### src/rtl/seq_pkg.sv
// seq_pkg: shared types for the clocked token source.
// Holds the sequence mode and handshake state encodings.
package seq_pkg;

  typedef enum logic [1:0] {
    SEQ_INC  = 2'd0,
    SEQ_INV  = 2'd1,
    SEQ_LFSR = 2'd2,
    SEQ_HOLD = 2'd3
  } seq_mode_e;

  typedef enum logic [1:0] {
    HS_IDLE    = 2'd0,
    HS_REQ     = 2'd1,
    HS_RELEASE = 2'd2
  } hs_state_e;

endpackage

### src/rtl/sync_fifo.sv
// sync_fifo: DEPTH-entry circular buffer, extra-bit pointers.
// Ports: push/push_data in, pop in, head (oldest entry), level.
module sync_fifo #(
  parameter int N     = 8,
  parameter int DEPTH = 4
) (
  input  logic                         clk,
  input  logic                         rst,
  input  logic                         push,
  input  logic [N-1:0]                 push_data,
  input  logic                         pop,
  output logic [N-1:0]                 head,
  output logic [$clog2(DEPTH+1)-1:0]   level
);

  localparam int AW = $clog2(DEPTH);
  localparam int LW = $clog2(DEPTH+1);

  logic [N-1:0] mem [DEPTH];
  logic [AW:0]  wr_ptr;
  logic [AW:0]  rd_ptr;
  logic         full;
  logic         empty;
  logic         do_push;
  logic         do_pop;

  // Same index, different wrap bit: buffer is full.
  assign full    = (wr_ptr[AW] != rd_ptr[AW]) &&
                   (wr_ptr[AW-1:0] == rd_ptr[AW-1:0]);
  assign empty   = (wr_ptr == rd_ptr);
  assign do_push = push && !full;
  assign do_pop  = pop && !empty;

  always_ff @(posedge clk) begin
    if (rst) begin
      wr_ptr <= '0;
      rd_ptr <= '0;
    end else begin
      if (do_push)
        wr_ptr <= wr_ptr + 1'b1;
      if (do_pop)
        rd_ptr <= rd_ptr + 1'b1;
    end
  end

  always_ff @(posedge clk) begin
    if (do_push)
      mem[wr_ptr[AW-1:0]] <= push_data;
  end

  assign head  = mem[rd_ptr[AW-1:0]];
  assign level = LW'(wr_ptr - rd_ptr);

endmodule

### src/rtl/seq_token_source.sv
// seq_token_source: paced sequence generator feeding a 4-phase
// bundled-data port. Ports: clk, rst, en_i, mode_i, A_i in;
// R_o, D_o (token), level_o (FIFO occupancy) out.
module seq_token_source
  import seq_pkg::*;
#(
  parameter int           N     = 8,
  parameter int           DEPTH = 4,
  parameter int           GAP   = 2*N+2,
  parameter logic [N-1:0] STEP  = N'(1),
  parameter logic [N-1:0] INIT  = N'(1),
  parameter logic [N-1:0] TAPS  = N'(8'hB8),
  parameter int           SYNC  = 2
) (
  input  logic                       clk,
  input  logic                       rst,
  input  logic                       en_i,
  input  logic [1:0]                 mode_i,
  input  logic                       A_i,
  output logic                       R_o,
  output logic [N-1:0]               D_o,
  output logic [$clog2(DEPTH+1)-1:0] level_o
);

  localparam int LW = $clog2(DEPTH+1);
  localparam int GW = $clog2(GAP+2);

  seq_mode_e    mode;
  hs_state_e    state;
  logic [N-1:0] v;
  logic [N-1:0] v_next;
  logic [GW-1:0] gap_cnt;
  logic [N-1:0] head;
  logic         push;
  logic         pop;
  logic         a_s;

  assign mode = seq_mode_e'(mode_i);

  // Full is judged on registered level; a same-cycle pop
  // does not open a slot.
  assign push = en_i &&
                (level_o < LW'(DEPTH)) &&
                (gap_cnt == '0);

  always_comb begin
    v_next = v;
    unique case (1'b1)
      mode == SEQ_INC:  v_next = v + STEP;
      mode == SEQ_INV:  v_next = ~v;
      mode == SEQ_LFSR: v_next = (v >> 1) ^
                                 (v[0] ? TAPS : '0);
      mode == SEQ_HOLD: v_next = v;
    endcase
  end

  always_ff @(posedge clk) begin
    if (rst)
      v <= INIT;
    else if (push)
      v <= v_next;
  end

  // Gap counter runs down independently of en_i.
  always_ff @(posedge clk) begin
    if (rst)
      gap_cnt <= '0;
    else if (push)
      gap_cnt <= GW'(GAP);
    else if (gap_cnt != '0)
      gap_cnt <= gap_cnt - GW'(1);
  end

  generate
    if (SYNC == 0) begin : g_nosync
      assign a_s = A_i;
    end else begin : g_sync
      logic [SYNC-1:0] sq;
      always_ff @(posedge clk) begin
        if (rst) begin
          sq <= '0;
        end else begin
          sq[0] <= A_i;
          for (int i = 1; i < SYNC; i++)
            sq[i] <= sq[i-1];
        end
      end
      assign a_s = sq[SYNC-1];
    end
  endgenerate

  // Head is consumed on the IDLE->REQ edge, so D_o only
  // moves when a new request is raised.
  assign pop = (state == HS_IDLE) &&
               (level_o != '0) && !a_s;

  always_ff @(posedge clk) begin
    if (rst) begin
      state <= HS_IDLE;
      R_o   <= 1'b0;
      D_o   <= '0;
    end else begin
      unique case (state)
        HS_IDLE: begin
          if (pop) begin
            D_o   <= head;
            R_o   <= 1'b1;
            state <= HS_REQ;
          end
        end
        HS_REQ: begin
          if (a_s) begin
            R_o   <= 1'b0;
            state <= HS_RELEASE;
          end
        end
        HS_RELEASE: begin
          if (!a_s)
            state <= HS_IDLE;
        end
        default: begin
          R_o   <= 1'b0;
          state <= HS_IDLE;
        end
      endcase
    end
  end

  sync_fifo #(
    .N     (N),
    .DEPTH (DEPTH)
  ) u_fifo (
    .clk       (clk),
    .rst       (rst),
    .push      (push),
    .push_data (v),
    .pop       (pop),
    .head      (head),
    .level     (level_o)
  );

endmodule

### config.mk
export PLATFORM = asap7
export DESIGN_NAME = seq_token_source
export DESIGN_NICKNAME = d
export VERILOG_FILES = /design/src/rtl/seq_pkg.sv /design/src/rtl/sync_fifo.sv /design/src/rtl/seq_token_source.sv
export SDC_FILE = /design/constraint.sdc
export NUM_CORES = 1
export LEC_CHECK = 0
export ABC_AREA = 1
export BUFFER_PORTS_ARGS = -buffer_cell BUFx4_ASAP7_75t_R
export CAP_MARGIN = 20
export CORE_ASPECT_RATIO = 2
export CORE_MARGIN = 1
export CORE_UTILIZATION = 56
export CORNER = WC
export CTS_CLUSTER_SIZE = 30
export DETAILED_ROUTE_END_ITERATION = 6
export PLACE_DENSITY = 0.77
export SYNTH_ARGS = -nofsm -noshare
export SYNTH_HDL_FRONTEND = slang
export SYNTH_HIERARCHICAL = 1
export SYNTH_MINIMUM_KEEP_SIZE = 0
export SYNTH_SLANG_ARGS = --single-unit
### constraint.sdc
# times in ps, capacitances in fF
create_clock -name clk -period 520 [get_ports clk]
set_input_delay 78 -clock clk [delete_from_list [all_inputs] [get_ports clk]]
set_output_delay 78 -clock clk [all_outputs]
set_load 2 [all_outputs]
======== Yosys cells after proc, flatten, opt, wreduce, memory -nomap -nowiden ========
Memories as Yosys holds them, arrays and structs flattened. A register that Yosys moved wholly into a read port is not among the register bits.
Index checks and enable logic that the tools add are counted.
storage, ports and cells
  memories kept ........................... 1
  input bits .............................. 6
  register bits ........................... 24
  output and inout port bits .............. 12
  RAM bits ................................ 32
memory list
  memory      depth  bits a word  rd ports  clocked after Yosys merged registers in  write ports  RTL line         RTL
  u_fifo.mem  4      8            1         1                                        1            sync_fifo.sv:19  logic [N-1:0] mem [DEPTH];
cells by class
  reduce and logical (&&, ||, !) cells .... 21
  equality and inequality tests ........... 11
  bitwise operators ....................... 4
  add/subtract/negate cells ............... 5
  muxes and demuxes ....................... 13
  magnitude comparators ................... 1
operators with widths
  kind                                                  number
  one-hot mux 8 bit (3 select lines)                    1
  2-to-1 mux 5 bit                                      2
  adder 8 x 1 -> 8 bit (second input constant)          1
  2-to-1 mux 8 bit                                      1
  NOT 8 bit                                             1
  bitwise XOR 7 x 8 -> 8 bit                            1
  logical AND 1 bit                                     7
  adder 3 x 1 -> 3 bit (second input constant)          2
  equality test 2 bit (second input constant)           3
  2-to-1 mux 2 bit                                      3
  one-hot mux 2 bit (3 select lines)                    1
  AND reduction 3 bit                                   2
  zero test 5 bit                                       1
  nonzero test 5 bit                                    1
  subtractor 5 x 1 -> 5 bit (second input constant)     1
  equality test 2 x 1 -> 1 bit (second input constant)  2
  zero test 2 bit                                       2
  2-to-1 mux 1 bit                                      4
  != test 2 bit (second input constant)                 2
  AND reduction 2 bit                                   2
  equality test 3 bit                                   1
  zero test 1 bit                                       3
  less-than comparator 3 bit (second input constant)    1
  one-hot mux 1 bit (3 select lines)                    1
  8 further kinds                                       9

======== Logic depth before layout (Yosys ltp) ========
  depth in word-level cells ............... 7
  gate-level depth with buffers ........... 14
  depth with buffers taken out ............ 11

======== Hierarchy ========
Netlist, hierarchy kept.
by module, submodules not included
  module            instances  sequential area each (um2)  area an instance (um2)  cells an instance
  sync_fifo         1          11.664                      37.441                  283
  seq_token_source  1          7.582                       22.934                  195

======== Worst setup path before layout ========
Ideal clock, no wire load.
  kind .................................... reg2reg
  start ................................... register u_fifo.rd_ptr[0]
  end ..................................... register with a tool-made name
  data arrival time ....................... 541.5 ps
  setup time .............................. 10.9 ps
  path slack .............................. -32.4 ps
  data required time ...................... 509.1 ps
  stages on the path, launching flop included .. 13
  path buffers ............................ 2
  cells stage by stage .................... DFFHQNx1 > BUFx4f > INVx1 > NAND2x1 > FAx1 > XNOR2x2 > OR3x1 > AND2x2 > BUFx3 > INVx1 > AOI21x1 > NAND2x1 > AOI21x1
RTL lines
  element                 RTL line         RTL
  start, declared         sync_fifo.sv:21  logic [AW:0] rd_ptr;
  start signal, assigned  sync_fifo.sv:42  rd_ptr <= rd_ptr + 1'b1;

======== Worst setup path in the final report ========
  start ................................... register u_fifo.rd_ptr[0]
  end ..................................... memory u_fifo.mem[1][4]
between the ends
  longest elaborated chain between the ends .. 7
  elaborated cells on any way between the ends .. 10
  those cells by class .................... add/sub (1); order compare (1); eq/ne (1); mux (2); reduce/logical (5)
ends and longest elaborated chain
  element                                 RTL line                RTL
  subtractor 3 bit                        sync_fifo.sv:52         assign level = LW'(wr_ptr - rd_ptr);
  less-than comparator 3 bit              seq_token_source.sv:43  (level_o < LW'(DEPTH)) &&
  logical AND 1 bit                       seq_token_source.sv:42  assign push = en_i &&
  logical AND 1 bit                       seq_token_source.sv:43
  named net push                          seq_token_source.sv:34  logic push;
  logical AND 1 bit                       sync_fifo.sv:31         assign do_push = push && !full;
  2-to-1 mux 1 bit                        sync_fifo.sv:47         if (do_push)
  2-to-1 mux 1 bit (implied by the code)  sync_fifo.sv:48         mem[wr_ptr[AW-1:0]] <= push_data;
  end, declared                           sync_fifo.sv:19
The timed path passes the listed nets, and every way through them passes these cells.

==> impl_metrics.toml <==
[finish]
seq_area_um2 = 19.2
drive_above_1_share_pct = 28.5
fin_cells = 596
fillers = 565
syn_to_final_growth_pct = 6.74
num_antenna_cells = 0
postLayoutCellArea_um2 = 64.4
fin_nets = 490
multi_input_area_um2 = 33.3

[floorplan]
pin_count = 18
rows = 54
die_height_um = 16.7
fp.dieArea_um2 = 156
fp.coreArea_um2 = 106
die_w_um = 9.34
start_util_pct = 56.8

[global_routing]
grt_pass1_vias = 3310
track_usage_pct = 7.65
grt_max_degree = 28
grt-ovfl-total = 0
grt_pass1_wl_mm = 1.51

[place]
globalplace.congestion = 0.530
pre_cts_slack_ps = 18.1
dp_hpwl_um = 659
place_inst = 580
io_buffers = 17
place_area_um2 = 62.7

[detailed_routing]
dr_wl_m4_um = 54
route.m3.wl_um = 473
wl_m2_um = 340
initialDrtViolationCount = 54
vias = 3493
ant_nets = 0
drt-vias-per-instance = 5.86
drc = 0
wl_per_cell_um = 1.49
drt-total-wl_um = 886
top_layer = "M5"
drt-pass1-iter-count = 4

[synthesis]
ys_warn_count = 33
synth-main-ff-cell = "DFFHQNx1"
syn_area_per_cell_um2 = 0.126
synth.ff_latch_count = 66
synth-seq-area-share_pct = 31.9
synth_most_common_cell = "INVx1"
synthDistinctLibCells = 31
syn_area_um2 = 60.4
ys_top_cells_by_count = "84 x INVx1, 66 x DFFHQNx1, 49 x OAI21x1"
async_flop_share_pct = 0
synthesis.instances = 478
syn-num-nets = 485
yosys.area.top_type = "DFFHQNx1"
yosysTopAreaCellShare_pct = 31.9
synth_area_leaders = "DFFHQNx1 32%, OAI21x1 9.5%, NAND2x2 8.2%"

[setup_path]
start_kind = "flip-flop"
endpoint_kind = "flip-flop"
reg2reg_to = "u_fifo/mem[1][4]$_DFFE_PP_"
cp-startpoint = "u_fifo/rd_ptr[0]$_SDFFE_PP0P_"
endpoint = "u_fifo/mem[1][4]$_DFFE_PP_"
r2r_cells = 12
crit_type = "flip-flop to flip-flop"
r2r_start = "u_fifo/rd_ptr[0]$_SDFFE_PP0P_"
worstPathMaxFanout = 27
r2r_slack_ps = 28
worstPathArrival_ps = 564
critical_path_required_ps = 592

[power]
combPwrFrac_pct = 51.7
p_int_uw = 330
leakage_nw = 781
clockPowerShare_pct = 14.3
power.share.switching_pct = 42.3
vdd_drop_max_v = 0.00233
power.switching_uw = 243
power_frac_seq_pct = 34.0
powerDensity_mw_per_mm2 = 8900

[clock_network]
clkLatencyLatePin_ps = 93
cts_resized = 0
postCtsHoldBufs = 0
postCtsSetupBuffers = 0
cts_max_level = 3
clockBufferDepth = 2
clockRootBuffer = "BUFx4"
cts_tree = "done"
clkSlewWorstSetupHoldPaths_ps = 34
cts_buffers = 9
cts_sinks = 66

[timing]
max_freq_mhz = 2030
tns_ps = 0
maxSlewViolCount = 0
post-route-period-util_pct = 94.7
maxSlewHeadroom_pct = 46.7
rsz0062_at_grt = "no"
fin_skew_ps = 6.49
setup-violations-final = 0
tightest_slew_ps = 170
hold_viol_final = 0
period_needed_ps = 492
finalHoldWorstSlack_ps = 24.7
setup_slack_ps = 27.8

[min_path]
hold_depth = 2
hp-class = "primary input to flip-flop"

[run]
maxCapViolations = 0

[outcome]
outcome = "complete, no violations"
[placed cells by master, fill, tap and decap left out, drive strengths merged]
cell,n
INV,93
NAND2,76
DFFHQN,66
OAI21,49
BUF,43
AO21,39
NAND3,25
NOR2,24
AOI21,16
OA211,13
AND2,10
XOR2,9
OA21,7
XNOR2,6
AND3,5
NOR3,3
AO22,2
OR3,1
FA,1
[cell type report]
cell class	count	share of cell area (%)
clock buffers	13	2.15
repair buffers	30	4.59
well taps	108	4.89
multi-input cells	286	51.6
clock inverters	3	0.407
flip-flops and latches	66	29.9
inverters	90	6.47
[flip-flops by register name (all words and copies together) (netlist names), 2 cells and up, named ones only]
| signal | cells |
|---|---|
| D_o | 8 |
| g_sync.sq | 2 |
| gap_cnt | 5 |
| state | 2 |
| u_fifo/mem | 32 |
| u_fifo/rd_ptr | 3 |
| u_fifo/wr_ptr | 3 |
| v | 8 |
[stage by stage]
stage | util [%] | total power [mW]
after floorplan | - | 0.494
after global placement | 59.0 | 0.494
after detailed placement | 59.0 | 0.496
after CTS | 60.5 | 0.574
after global routing | 60.6 | 0.596
final | 60.6 | 0.574
[worst max-delay path, stage by stage, from the launching register on]
cell and delay [ps]:
DFFHQNx1 89, INVx2 24, NAND2x1 20, FAx1 39
XNOR2x2 73, NOR2x2 24, NAND3x2 28, INVx6 21
INVx1 17, AOI21x1 22, BUFx10 56, NAND3x1 31
NAND2x2 20
[layer usage]
metal	GRT usage, %	vias to the layer above
M1	-	1492
M2	16.3	1878
M3	16.2	102
M4	2.49	21
M5	2.16	0
M6	0	0
M7	0	-
[power groups by stage]
stage | Clock, mW | Sequential (mW) | Combinational, mW
4_1_cts | 0.0828 | 0.195 | 0.296
6_report | 0.0821 | 0.195 | 0.297
3_5_place_dp | 0 | 0.201 | 0.296
5_1_grt | 0.0870 | 0.197 | 0.312
2_1_floorplan | 0 | 0.196 | 0.297
3_3_place_gp | 0 | 0.200 | 0.294
[worst min path at each step]
stage / start / to / slack, ps
5_1_grt: A_i / g_sync.sq[0]$_SDFF_PP0_ / 19
3_5_place_dp: g_sync.sq[0]$_SDFF_PP0_ / g_sync.sq[1]$_SDFF_PP0_ / 72
4_1_cts: A_i / g_sync.sq[0]$_SDFF_PP0_ / 24
6_report: A_i / g_sync.sq[0]$_SDFF_PP0_ / 25
2_1_floorplan: g_sync.sq[0]$_SDFF_PP0_ / g_sync.sq[1]$_SDFF_PP0_ / 71
3_3_place_gp: g_sync.sq[0]$_SDFF_PP0_ / g_sync.sq[1]$_SDFF_PP0_ / 72
[logic make-up after synthesis]
logic type / share of synthesized area [%]
AO/OA/AOI/OAI: 22.3
adder cells (fa/ha/maj): 0.338
AND/OR/NAND/NOR: 28.3
flip-flops: 31.9
buffers and inverters: 13.2
XOR/XNOR: 3.98
(Power assumes the default switching activity.)
